--- src/rtl/sensor_scan_pkg.sv ---
// sensor_scan_pkg: FSM state encoding and default configuration shared by the scan mux and its averager
package sensor_scan_pkg;
  typedef enum logic [2:0] {
    S_IDLE,
    S_SETTLE,
    S_SAMPLE,
    S_STORE,
    S_DONE
  } state_t;
  localparam int DEF_NUM_CH   = 4;
  localparam int DEF_DATA_W   = 8;
  localparam int DEF_AVG_LOG2 = 2;
  localparam int DEF_SETTLE   = 4;
endpackage

--- src/rtl/sensor_scan_avg.sv ---
// sensor_scan_avg: sample accumulator whose output is the truncated mean of 2^AVG_LOG2 samples
module sensor_scan_avg
  import sensor_scan_pkg::*;
#(
  parameter int DATA_W   = DEF_DATA_W,
  parameter int AVG_LOG2 = DEF_AVG_LOG2
) (
  input  logic              clk,
  input  logic              rst_n,
  input  logic              clr,
  input  logic              en,
  input  logic [DATA_W-1:0] din,
  output logic [DATA_W-1:0] avg
);
  localparam int AW = DATA_W + AVG_LOG2;
  logic [AW-1:0] acc;
  // AVG_LOG2 guard bits make overflow impossible over a full sample window
  always_ff @(posedge clk)
    acc <= !rst_n ? '0 : clr ? '0 : en ? acc + AW'(din) : acc;
  assign avg = acc[AW-1:AVG_LOG2];
endmodule

--- src/rtl/sensor_scan_mux.sv ---
// sensor_scan_mux: sequential sensor scanner with settle/average/store per channel; SENSOR_SCAN_OVERRANGE_EN adds a sticky saturation flag
module sensor_scan_mux
  import sensor_scan_pkg::*;
#(
  parameter int NUM_CH   = DEF_NUM_CH,
  parameter int DATA_W   = DEF_DATA_W,
  parameter int AVG_LOG2 = DEF_AVG_LOG2,
  parameter int SETTLE   = DEF_SETTLE
) (
  input  logic                       clk,
  input  logic                       rst_n,
  input  logic [NUM_CH*DATA_W-1:0]   ch_data_i,
  input  logic                       start_i,
  input  logic                       cont_i,
  input  logic [$clog2(NUM_CH)-1:0]  sel_i,
  output logic [NUM_CH-1:0]          ch_en_o,
  output logic [DATA_W-1:0]          rd_data_o,
  output logic                       busy_o,
  output logic                       done_o,
  output logic                       over_o
);
  localparam int SW = $clog2(NUM_CH);
  localparam logic [SW-1:0] LAST = SW'(NUM_CH - 1);
  localparam logic [SW:0] NCH = (SW+1)'(NUM_CH);
  localparam logic [7:0] SET_LAST = 8'(SETTLE - 1);
  localparam logic [7:0] SMP_LAST = 8'((1 << AVG_LOG2) - 1);
  localparam logic [NUM_CH-1:0] ONE = NUM_CH'(1);
  state_t state, state_n;
  logic [SW-1:0] ch, ch_n;
  logic [7:0] cnt, cnt_n;
  logic [NUM_CH-1:0] ch_en_n;
  logic busy_n, done_n;
  logic [DATA_W-1:0] chan [NUM_CH];
  logic [DATA_W-1:0] result [NUM_CH];
  logic [DATA_W-1:0] din, avg;
  genvar k;
  for (k = 0; k < NUM_CH; k++) begin : g_chan
    assign chan[k] = ch_data_i[k*DATA_W +: DATA_W];
  end
  assign din = chan[ch];
  // state, channel index and phase counter
  always_ff @(posedge clk)
    if (!rst_n) begin
      state <= S_IDLE;
      ch    <= '0;
      cnt   <= '0;
    end else begin
      state <= state_n;
      ch    <= ch_n;
      cnt   <= cnt_n;
    end
  // next-state sequencing: settle, sample window, store, advance channel
  always_comb begin
    state_n = state;
    ch_n    = ch;
    cnt_n   = cnt;
    case (state)
      S_IDLE:
        if (start_i) begin
          state_n = S_SETTLE;
          ch_n    = '0;
          cnt_n   = '0;
        end
      S_SETTLE:
        if (cnt == SET_LAST) begin
          state_n = S_SAMPLE;
          cnt_n   = '0;
        end else cnt_n = cnt + 8'd1;
      S_SAMPLE:
        if (cnt == SMP_LAST) begin
          state_n = S_STORE;
          cnt_n   = '0;
        end else cnt_n = cnt + 8'd1;
      S_STORE:
        if (ch == LAST) state_n = S_DONE;
        else begin
          state_n = S_SETTLE;
          ch_n    = ch + SW'(1);
        end
      S_DONE: begin
        state_n = cont_i ? S_SETTLE : S_IDLE;
        ch_n    = '0;
      end
      default: state_n = S_IDLE;
    endcase
  end
  // outputs derived from the upcoming state so the registered copies line up with it
  always_comb begin
    busy_n  = state_n != S_IDLE;
    done_n  = state_n == S_DONE;
    ch_en_n = (state_n == S_SETTLE || state_n == S_SAMPLE || state_n == S_STORE) ? ONE << ch_n : '0;
  end
  // registered control outputs
  always_ff @(posedge clk)
    if (!rst_n) begin
      ch_en_o <= '0;
      busy_o  <= 1'b0;
      done_o  <= 1'b0;
    end else begin
      ch_en_o <= ch_en_n;
      busy_o  <= busy_n;
      done_o  <= done_n;
    end
  sensor_scan_avg #(
    .DATA_W  (DATA_W),
    .AVG_LOG2(AVG_LOG2)
  ) u_avg (
    .clk  (clk),
    .rst_n(rst_n),
    .clr  (state == S_SETTLE),
    .en   (state == S_SAMPLE),
    .din  (din),
    .avg  (avg)
  );
  // result store; reset wins so an aborted scan never commits a partial average
  always_ff @(posedge clk)
    if (!rst_n) for (int i = 0; i < NUM_CH; i++) result[i] <= '0;
    else if (state == S_STORE) result[ch] <= avg;
  // readout sees the pre-store value during a store cycle; out-of-range selects read zero
  always_ff @(posedge clk)
    rd_data_o <= !rst_n ? '0 : ({1'b0, sel_i} < NCH) ? result[sel_i] : '0;
`ifdef SENSOR_SCAN_OVERRANGE_EN
  // sticky saturation flag, cleared only by reset or a fresh start from idle
  always_ff @(posedge clk)
    over_o <= !rst_n ? 1'b0 : (state == S_IDLE && start_i) ? 1'b0 : (state == S_SAMPLE && din == '1) ? 1'b1 : over_o;
`else
  assign over_o = 1'b0;
`endif
endmodule

--- config.mk ---
export PLATFORM = ihp-sg13g2
export DESIGN_NAME = sensor_scan_mux
export DESIGN_NICKNAME = d
export VERILOG_FILES = /design/src/rtl/sensor_scan_pkg.sv /design/src/rtl/sensor_scan_avg.sv /design/src/rtl/sensor_scan_mux.sv
export SDC_FILE = /design/constraint.sdc
export NUM_CORES = 1
export LEC_CHECK = 0
export ABC_AREA = 1
export BUFFER_PORTS_ARGS = -buffer_cell sg13g2_buf_2
export CORE_UTILIZATION = 26
export CTS_BUF_LIST = sg13g2_buf_4
export DETAILED_ROUTE_END_ITERATION = 16
export GPL_ROUTABILITY_DRIVEN = 0
export HOLD_SLACK_MARGIN = 0.03
export PLACE_DENSITY = 0.49
export SLEW_MARGIN = 5
export SYNTH_ARGS = -nofsm -noshare
export SYNTH_HDL_FRONTEND = slang
export SYNTH_SLANG_ARGS = --single-unit
--- constraint.sdc ---
create_clock -name clk -period 2.8 [get_ports clk]
set_input_delay 0.14 -clock clk [delete_from_list [all_inputs] [get_ports clk]]
set_output_delay 0.14 -clock clk [all_outputs]
set_load 0.01 [all_outputs]
==> summary.txt, run 1 <==
Place
  – IO Port Bufs: between 50 and 60
  – Post-place setup slack: between 1 and 1.5 ns
  – Post-DP HPWL: 9.99 mm
  – Dpl cell area: 7200 um2

Clock network
  – Hold buffers post-CTS: 0
  – Root buffer cell: buf_4
  – Clk slew on worst S/H paths: 0.05 ns
  – CTS Sinks: 68
  – Post_cts resized: 0
  – CTS Buffer Depth: 2
  – H-tree lvl count: 4
  – CTS tree: built
  – Post-CTS setup repair buffer count: 0
  – Later-pin clock latency in the skew report: 0.29 ns
  – CTS Buf Count: 17

Global route
  – First-pass GRT wire length: 20.0 mm
  – Grt total ovfl: 0
  – Vias in the first global route: 3211
  – Pin count of the biggest net entering global routing: 17
  – Initial antenna violation count: 0
  – Total GRT Usage: 4.93%

Logic synthesis
  – Synth Register Bits: 68
  – Synthesized cell area: 6310 um2
  – Count of different cell masters after synthesis: 28
  – Sequential fraction of the synthesis area: 52.8%
  – Ranking of synthesized cells by area: dfrbpq_1, o21ai_1, nand2_1, a21oi_1, inv_1
  – Top-count cell post-synth: dfrbpq_1
  – Top FF cell, synth: dfrbpq_1
  – Avg Cell Area, Syn: around 15 um2
  – Cell taking the most area after synthesis: dfrbpq_1
  – Yosys warning total: 1
  – Cells after synthesis: 416
  – Synth top area share: a little over half
  – Commonest cells post-synth: dfrbpq_1, nand2_1, o21ai_1

Timing
  – Max-fanout violation count: 1
  – Relative slew slack: a little over 80%
  – Minimum clock period after layout: 1.79 ns
  – Setup-failing EPs final: 0
  – Fin crit share: 64.0%
  – Clk_skew: about 0.007 ns
  – Final Hold Viols: 0
  – RSZ-0062 raised after global routing: no
  – Setup TNS: 0 ns
  – Slew Limit Fails: 0
  – Maximum clock frequency: roughly 560 MHz
  – Hold_ws: 0.0681 ns
  – Final worst slack: slightly above 1 ns
  – Tightest Pin Transition: 0.468 ns

Floorplan
  – Initial cell density of the core: 26.8%
  – Die Wd: 191 um
  – Core Rows: 40
  – Core area: approximately 24000 um2
  – Die ar.: 36400 um2
  – Chip Height: 191 um
  – Ports placed on the boundary: 53
  – Tapcell count: 0

Route
  – DRT iter0 DRCs: 138
  – DRT Wirelength: roughly 13 mm
  – DRT Pass-1 Iters: 6
  – DRC violations left: 0
  – Drt via density: 5.32
  – Vias: 2983
  – DR WL/cell: 22.4 um
  – Routed Antenna Nets: 0

Pwr
  – Leakage dissipation: a little over 1000 nW
  – Overall Power: 1.91 mW
  – Power Density: 253 nW/um2
  – Worst vdd ir: about 4.3 mV

Worst setup path
  – Setup CP Type: flip-flop to flip-flop
  – Critical path required time: 2.97 ns
  – Worst r2r path cells: 21
  – Peak fanout along the critical path: 8
  – Crit start category: flip-flop
  – CP Capture Type: flip-flop
  – Crit path DAT: ~2.0 ns

Finish
  – Ant. Diodes: 0
  – Share of cells above drive strength 1: 16.8%
  – Final instance area: 7520 um2
  – Final net count: 589
  – Area Growth Syn to Fin: 19.1%

Run
  – Max_cap viols: 0

Status
  – Status: complete, but fails checks
  – Failing checks: fanout limit

Min path
  – Hold depth: 2
  – Hold Crit Class: input port to flip-flop
-- power by group --
group / internal, mW / switching, mW
clock: 0.234 / 0.247
combinational: 0.0368 / 0.0609
sequential: 1.32 / 0.00255
total: 1.59 / 0.311
-- sequential cells by signal, summed over array words and instances, names as in the netlist --
name / flops
u_avg.acc: 10
ch_en_o: 4
ch: 2
cnt: 8
busy_o: 1
rd_data_o: 8
state: 3
result: 32
-- critical path, stage by stage (launching register included) --
cell and delay (ns):
dfrbpq_1 0.28, inv_2 0.08, nor2_2 0.14, nand2_1 0.09, nand2_2 0.05, nor3_2 0.04, o21ai_1 0.14, nand2_1 0.09
nand2_2 0.05, nand2_2 0.05, nand2_2 0.05, nand2_2 0.05, nand2_2 0.04, nand2_2 0.05, nand2_2 0.05, nand2_2 0.05
nand2_2 0.05, nand2_2 0.05, nand2_2 0.05, nand3_1 0.10, nand2_1 0.05, nor2b_2 0.09
-- path summary, 6_finish.rpt --
kind | from | to | slack, ns
worst max register to register | ch[0] | u_avg.acc[9] | 1.01
worst min register to register | u_avg.acc[0] | u_avg.acc[0] | 0.29
worst max-delay path | ch[0] | u_avg.acc[9] | 1.01
worst min-delay path | rst_n | state[0] | 0.07
-- logic make-up (layout without fill, tap and decap cells) --
family,Yosys count,after routing,synth area share (%)
AOI/OAI and AO/OA,116,116,17.4
xor gates and xnor gates,13,13,2.99
buffers and inverters,67,145,6.81
DFF,68,68,52.8
other,2,69,0.230
and+or+nand+nor,150,150,19.8
-- routing by layer --
layer	GRT usage [%]	wire length (um)	up-vias
Metal3	9.00	6350	34
Metal2	10.8	6050	1325
Metal1	-	-	1624
Metal5	0	0	-
Metal4	0	158	0
-- area by class of cell --
type | count | area, um2
Inverter | 56 | 310
Multi-Input combinational cell | 279 | 2530
Sequential cell | 68 | 3330
Clock inverter | 12 | 65.3
Clock buffer | 17 | 247
Tie cell | 69 | 501
Fill cell | 1615 | 16000
Timing Repair Buffer | 60 | 528
-- layout by cell type, fill, tap and decap left out, types with 10 or more instances in the layout --
| cell type | synthesis | routed |
|---|---|---|
| inv_1 | 53 | 65 |
| nand3_1 | 10 | 10 |
| a21oi_1 | 36 | 36 |
| nand2_1 | 63 | 63 |
| buf_4 | 0 | 17 |
| nor2_1 | 30 | 30 |
| nand2_2 | 18 | 18 |
| xnor2_1 | 12 | 12 |
| dfrbpq_1 | 68 | 68 |
| tiehi | 1 | 68 |
| a22oi_1 | 10 | 10 |
| buf_2 | 1 | 51 |
| o21ai_1 | 63 | 63 |
-- stage by stage --
stage / instances / utilization (%)
finish: 561 / 32.0
global route: 561 / 32.0
CTS: 561 / 32.0
detailed placement: 532 / 30.6
global placement: 532 / 30.6
floorplan: 483 / -
No activity file was read; power rests on OpenSTA's default activity.
==> inputs of run 2 (changes only) <==
--- a/config.mk
+++ b/config.mk
@@ -5,14 +5,14 @@
 export SDC_FILE = /design/constraint.sdc
 export NUM_CORES = 1
 export LEC_CHECK = 0
-export ABC_AREA = 1
+export ABC_AREA = 0
 export BUFFER_PORTS_ARGS = -buffer_cell sg13g2_buf_2
 export CORE_UTILIZATION = 26
 export CTS_BUF_LIST = sg13g2_buf_4
 export DETAILED_ROUTE_END_ITERATION = 16
 export GPL_ROUTABILITY_DRIVEN = 0
 export HOLD_SLACK_MARGIN = 0.03
-export PLACE_DENSITY = 0.49
+export PLACE_DENSITY = 0.48
 export SLEW_MARGIN = 5
 export SYNTH_ARGS = -nofsm -noshare
 export SYNTH_HDL_FRONTEND = slang
==> constraint.sdc (replaced) <==
create_clock -name clk -period 1.9 [get_ports clk]
set_input_delay 0.095 -clock clk [delete_from_list [all_inputs] [get_ports clk]]
set_output_delay 0.095 -clock clk [all_outputs]
set_load 0.01 [all_outputs]
==> run 2 against run 1 <==
Compared with the run above: the run still ends with fanout limit unresolved; core utilization is 0.57 points lower; design area is 6.0% higher; largest power group unchanged; worst hold slack better by 0.015 ns; total power is 47% higher; sequential power is 46% higher; worst setup slack worse by 0.91 ns; clock power is 48% higher; register-to-register slack worse by 0.91 ns; sequential cell count stayed put; synthesized cell count is 6.7% lower; clock skew is 0.0036 ns higher; wire length is 1.0% higher.
==> summary.txt, run 2 <==
Timing
  – Tightest Pin Transition: 0.409 ns (-0.0583 ns)
  – Clk_skew: 0.0106 ns (+0.00360 ns)
  – RSZ-0062 raised after global routing: no
  – Minimum clock period after layout: 1.80 ns (+0.00707 ns)
  – Relative slew slack: 83.7% (+2.3 points)
  – Final Hold Viols: 0 (unchanged)
  – Maximum clock frequency: 556 MHz (-0.39%)
  – Fin crit share: 94.6% (+31 points)
  – Max-fanout violation count: 1 (unchanged)
  – Setup TNS: 0 ns (unchanged)
  – Setup-failing EPs final: 0 (unchanged)
  – Slew Limit Fails: 0 (unchanged)

Logic synthesis
  – Yosys warning total: 1 (unchanged)
  – Sequential fraction of the synthesis area: 49.8% (-3.0 points)
  – Synthesized cell area: 6690 um2 (+6.0%)
  – Avg Cell Area, Syn: 17.2 um2 (+14%)
  – Ranking of synthesized cells by area: dfrbpq_1, mux4_1, nand2_1, o21ai_1, nor2_1
  – Synth Register Bits: 68 (unchanged)
  – Cells after synthesis: 388 (-6.7%)
  – Cell taking the most area after synthesis: dfrbpq_1
  – Synth top area share: 49.8% (-3.0 points)
  – Top FF cell, synth: dfrbpq_1
  – Top-count cell post-synth: dfrbpq_1
  – Commonest cells post-synth: dfrbpq_1, nand2_1, nor2_1
  – Count of different cell masters after synthesis: 33 (+18%)

Worst setup path
  – Crit start category: flip-flop
  – Critical path required time: 2.07 ns (-0.90 ns)
  – CP Capture Type: flip-flop
  – Peak fanout along the critical path: 8 (unchanged)
  – Crit path DAT: 1.97 ns (about the same)
  – Setup CP Type: flip-flop to flip-flop

Clock network
  – Clk slew on worst S/H paths: 0.05 ns (about the same)
  – H-tree lvl count: 4 (unchanged)
  – CTS Buffer Depth: 2 (unchanged)
  – CTS Buf Count: 17 (unchanged)
  – Later-pin clock latency in the skew report: 0.29 ns (about the same)
  – CTS Sinks: 68 (unchanged)
  – CTS tree: built
  – Root buffer cell: buf_4

Route
  – DRC violations left: 0 (unchanged)
  – DRT Pass-1 Iters: 4 (-2)
  – Metal3 routed wirelength: 6.26 mm (-1.3%)
  – Metal4 routed WL: 128 um (-19%)
  – Drt via density: 5.36 (+0.86%)
  – DR WL/cell: 23.3 um (+4.3%)
  – Metal2 wire length: 6.29 mm (+4.0%)
  – DRT iter0 DRCs: 123 (-11%)
  – Vias: 2912 (-2.4%)
  – Routed Antenna Nets: 0 (unchanged)
  – DRT Wirelength: 12.7 mm (+1.0%)
  – Top Metal Used: Metal4

Floorplan
  – Die ar.: 38200 um2 (+4.8%)
  – Ports placed on the boundary: 53 (unchanged)
  – Chip Height: 195 um (+2.4%)
  – Core Rows: 42 (+5.0%)
  – Initial cell density of the core: 26.3% (-0.49 points)
  – Core area: 25400 um2 (+7.9%)
  – Tapcell count: 0 (unchanged)
  – Die Wd: 195 um (+2.4%)

Global route
  – Total GRT Usage: 4.56% (-0.36 points)
  – Grt total ovfl: 0 (unchanged)
  – Pin count of the biggest net entering global routing: 17 (unchanged)
  – First-pass GRT wire length: 19.7 mm (-1.4%)
  – Vias in the first global route: 3054 (-4.9%)
  – Initial antenna violation count: 0 (unchanged)

Status
  – Failing checks: fanout limit
  – Status: complete, but fails checks

Min path
  – Hold Crit Class: input port to flip-flop

Finish
  – Largest regs: result (32), u_avg.acc (10)
  – Largest Register: result
  – Ant. Diodes: 0 (unchanged)
  – Max FFs per register: 32 (unchanged)
  – Most common cell after layout, fill and taps aside: tiehi
  – Fillers: 1717 (+6.3%)
  – Share of cells above drive strength 1: 14.2% (-2.6 points)
  – Final Non-Filler Cells: 543 (-3.2%)
  – Most frequent cells in the layout: tiehi, dfrbpq_1, nand2_1
  – Area Growth Syn to Fin: 19.2% (about the same)
  – Final net count: 571 (-3.1%)

Place
  – Post-DP HPWL: 9.59 mm (-3.9%)
  – IO Port Bufs: 51 (unchanged)
  – Placed cells: 512 (-3.8%)

Pwr
  – Leakage dissipation: 1110 nW (+9.4%)
  – Power Density: 352 nW/um2 (+39%)
  – Worst vdd ir: 11.2 mV (+160%)

Run
  – Max_cap viols: 0 (unchanged)
[run 2: path summary, 6_finish.rpt]
path,slack (ns),end,cells past startpoint,start
max,0.10,u_avg.acc[9],10,ch[0]
min,0.08,state[2],3,rst_n
max reg2reg,0.10,u_avg.acc[9],10,ch[0]
min reg2reg,0.30,result[0][4],2,result[0][4]
[run 2: power breakdown]
part           switching, mW  internal [mW]
clock network          0.368          0.345
registers            0.00360           1.94
logic                 0.0792         0.0669
[run 2: critical path: stages, from the launching register on]
cell and delay [ns]:
dfrbpq_2 0.25, buf_2 0.15, mux4_1 0.18, and2_2 0.12
nor3_1 0.12, a221oi_1 0.13, and4_1 0.12, nor3_2 0.15
a21oi_1 0.14, o21ai_1 0.13, mux2_1 0.18
[run 2: stage by stage]
stage	setup WS (ns)	total power, mW	hold WS, ns	util [%]	instance area, um2
after floorplan	0.271	2.06	0.262	-	7170
after CTS	0.0255	2.84	0.0785	31.3	7950
after detailed placement	0.0149	2.11	0.293	30.1	7640
after global placement	0.0950	2.11	0.291	30.1	7640
after global routing	0.000529	2.91	0.0874	31.4	7970
final	0.102	2.80	0.0835	31.4	7970
[run 2: timing repair]
| action | 4_1_cts | 5_1_grt |
|---|---|---|
| pin swaps | 0 | 1 |
| endpoints found under the setup margin | 1 | 3 |
| hold endpoints to repair | 0 | 0 |
| cloned | 0 | 0 |
| resized for setup | 1 | 1 |
| setup buffers | 0 | 2 |
| hold buffers | 0 | 0 |
[run 2: metal layers]
layer / vias up / GRT usage [%]
Metal3: 37 / 8.24
Metal1: 1625 / -
Metal4: 0 / 0
Metal2: 1250 / 10.2
Metal5: - / 0
[run 2: cell families (layout without fill, tap and decap cells)]
family,Yosys count,in the layout,share of synthesized area (%)
simple gates,160,160,20.2
xor+xnor,15,15,3.26
compound gates,70,70,10.3
buf+inv,49,137,5.46
other cells,2,69,0.217
flops,68,68,49.8
mux,24,24,10.7
[run 2: cell type report]
class	count	area (um2)	area share (%)
multi-input cells	269	2980	37.3
flip-flops and latches	68	3330	41.9
clock inverters	12	65.3	0.820
tie cells	69	501	6.29
repair buffers	79	686	8.61
inverters	29	158	1.98
clock buffers	17	247	3.10
==> inputs of run 3 (changes only) <==
--- a/config.mk
+++ b/config.mk
@@ -12,7 +12,9 @@
 export DETAILED_ROUTE_END_ITERATION = 16
 export GPL_ROUTABILITY_DRIVEN = 0
 export HOLD_SLACK_MARGIN = 0.03
+export MAX_ROUTING_LAYER = Metal4
 export PLACE_DENSITY = 0.48
+export RECOVER_POWER = 50
 export SLEW_MARGIN = 5
 export SYNTH_ARGS = -nofsm -noshare
 export SYNTH_HDL_FRONTEND = slang
==> run 3 against run 2 <==
Compared with the run above: the flow still finishes with violations (fanout limit); die area unchanged; sequential cell count did not move; design area down 0.43%; clock-buffer cell count stayed put; worst hold slack better by 0.0076 ns; clock skew rose by 0.0012 ns; critical path depth unchanged; core utilization down 0.14 points; wire length shrank 0.13%; worst setup slack got worse by 0.0044 ns.
==> summary.txt, run 3 (synthesized netlist as in run 2, its figures left out) <==
Timing
  – RSZ-0062 raised after global routing: no
  – Relative slew slack: 83.7% (about the same)
  – Setup-failing EPs final: 0 (unchanged)
  – Clk_skew: 0.0118 ns (+0.00115 ns)
  – Fin crit share: 94.9% (+0.23 points)
  – Maximum clock frequency: 555 MHz (-0.24%)
  – Slew Limit Fails: 0 (unchanged)
  – Final Hold Viols: 0 (unchanged)
  – Tightest Pin Transition: 0.409 ns (-0.000403 ns)
  – Setup TNS: 0 ns (unchanged)
  – Max-fanout violation count: 1 (unchanged)
  – Minimum clock period after layout: 1.80 ns (+0.00439 ns)

Place
  – IO Port Bufs: 51 (unchanged)
  – Dpl cell area: 7640 um2 (unchanged)
  – Post-DP HPWL: 9.59 mm (unchanged)

Min path
  – Worst Hold End: state[2]
  – Hold depth: 3 (unchanged)
  – Hold Crit Class: input port to flip-flop
  – Worst Min Path Start: rst_n

Finish
  – Largest Register: result
  – Final core area utilization: 31.3% (-0.14 points)
  – Max FFs per register: 32 (unchanged)
  – Ant. Diodes: 0 (unchanged)
  – Most frequent cells in the layout: tiehi, dfrbpq_1, nand2_1
  – Most common cell after layout, fill and taps aside: tiehi
  – Final instance area: 7930 um2 (-0.43%)
  – Area Growth Syn to Fin: 18.6%
  – Final net count: 571 (unchanged)
  – Share of cells above drive strength 1: 11.2% (-2.9 points)
  – Largest regs: result (32), u_avg.acc (10)

Worst setup path
  – CP Capture Type: flip-flop
  – Peak fanout along the critical path: 8 (unchanged)
  – Critical path required time: 2.07 ns (about the same)
  – Crit start category: flip-flop
  – CP Cell Sequence: buf_2 > mux4_1 > and2_2 > nor3_1 > a221oi_1 > and4_1 > nor3_2 > a21oi_1 > o21ai_1 > mux2_1
  – Worst r2r path cells: 10 (unchanged)
  – CP peak stage delay: 0.26 ns (about the same)
  – Setup CP Type: flip-flop to flip-flop
  – Worst Path Buf+Inv: 1 (unchanged)
  – Slowest cell on the critical path: dfrbpq_2
  – Crit path DAT: 1.97 ns (about the same)
  – FF-to-FF setup slack: 0.1 ns (about the same)
  – R2r startpoint: ch[0]
  – Worst R2R End: u_avg.acc[9]
  – Delay-heaviest family, CP: simple AND/OR/NAND/NOR gates

Clock network
  – Hold buffers post-CTS: 0 (unchanged)
  – CTS Buf Count: 17 (unchanged)
  – CTS Buffer Depth: 2 (unchanged)
  – Later-pin clock latency in the skew report: 0.29 ns (about the same)
  – CTS Sinks: 68 (unchanged)
  – CTS tree: built
  – Clk slew on worst S/H paths: 0.05 ns (about the same)
  – H-tree lvl count: 4 (unchanged)
  – Root buffer cell: buf_4

Status
  – Failing checks: fanout limit
  – Status: complete, but fails checks

Global route
  – Pin count of the biggest net entering global routing: 17 (unchanged)
  – First-pass GRT wire length: 19.7 mm (about the same)
  – Vias in the first global route: 3081 (+0.88%)
  – Initial antenna violation count: 0 (unchanged)
  – Grt total ovfl: 0 (unchanged)
  – Total GRT Usage: 6.31% (+1.8 points)

Floorplan
  – Core area: 25400 um2 (unchanged)
  – Die Wd: 195 um (unchanged)
  – Initial cell density of the core: 26.3% (unchanged)
  – Ports placed on the boundary: 53 (unchanged)
  – Chip Height: 195 um (unchanged)
  – Core Rows: 42 (unchanged)
  – Tapcell count: 0 (unchanged)
  – Die ar.: 38200 um2 (unchanged)

Route
  – DRT Wirelength: 12.7 mm (-0.13%)
  – Vias: 2946 (+1.2%)
  – DRT Pass-1 Iters: 4 (unchanged)
  – Drt via density: 5.43 (+1.2%)
  – DRC violations left: 0 (unchanged)
  – Routed Antenna Nets: 0 (unchanged)
  – DRT iter0 DRCs: 107 (-13%)
  – DR WL/cell: 23.3 um (-0.13%)

Pwr
  – Power Density: 353 nW/um2 (+0.40%)
  – Worst vdd ir: 11.4 mV (+1.3%)
  – Leakage dissipation: 1110 nW (about the same)

Run
  – Max_cap viols: 0 (unchanged)
## run 3: layer usage
metal	track usage (%)	up-vias	wire, um
Metal1	-	1625	-
Metal2	10.1	1280	6260
Metal3	8.25	41	6260
Metal4	0	0	149
Metal5	-	-	0
## run 3: final cells by class
type | instances | area [um2]
timing repair buffer | 79 | 659
inverter | 29 | 158
multi-input combinational | 269 | 2970
fill | 1723 | 17400
tie | 69 | 501
clock inverter | 12 | 65.3
clock buffer | 17 | 247
sequential | 68 | 3330
## run 3: worst max-delay path by stage
stage	startpoint	endpoint	slack, ns	depth (start not counted)
2_1_floorplan	ch[0]	u_avg.acc[9]	0.27	10
4_1_cts	ch[1]	u_avg.acc[6]	0.03	11
3_3_place_gp	ch[0]	u_avg.acc[9]	0.09	10
3_5_place_dp	ch[0]	u_avg.acc[9]	0.01	10
6_report	ch[0]	u_avg.acc[9]	0.1	10
5_1_grt	ch[0]	u_avg.acc[9]	0.0005	10
## run 3: worst min-delay path, delay by kind of cell
family	cells	cell delay [ns]
simple gates	2	0.16
buf+inv	1	0.08
## run 3: through the flow
step                      worst slack, ns  hold slack (ns)  cells  total power [mW]
after floorplan                     0.271            0.262    455              2.06
after global placement             0.0950            0.291    512              2.11
after detailed placement           0.0149            0.293    512              2.11
after CTS                          0.0255           0.0785    541              2.84
after global routing             0.000529           0.0975    543              2.91
final                              0.0974           0.0911    543              2.80
## run 3: power by group
part	internal (mW)	switching (mW)	total, mW
clock network	0.345	0.368	0.714
logic	0.0660	0.0791	0.145
registers	1.94	0.00355	1.94
total	2.35	0.451	2.80
## run 3: what timing repair did
action / CTS / global route
setup buffers: 0 / 2
setup endpoints to repair: 1 / 3
pin swaps: 0 / 1
gates resized for setup: 1 / 1
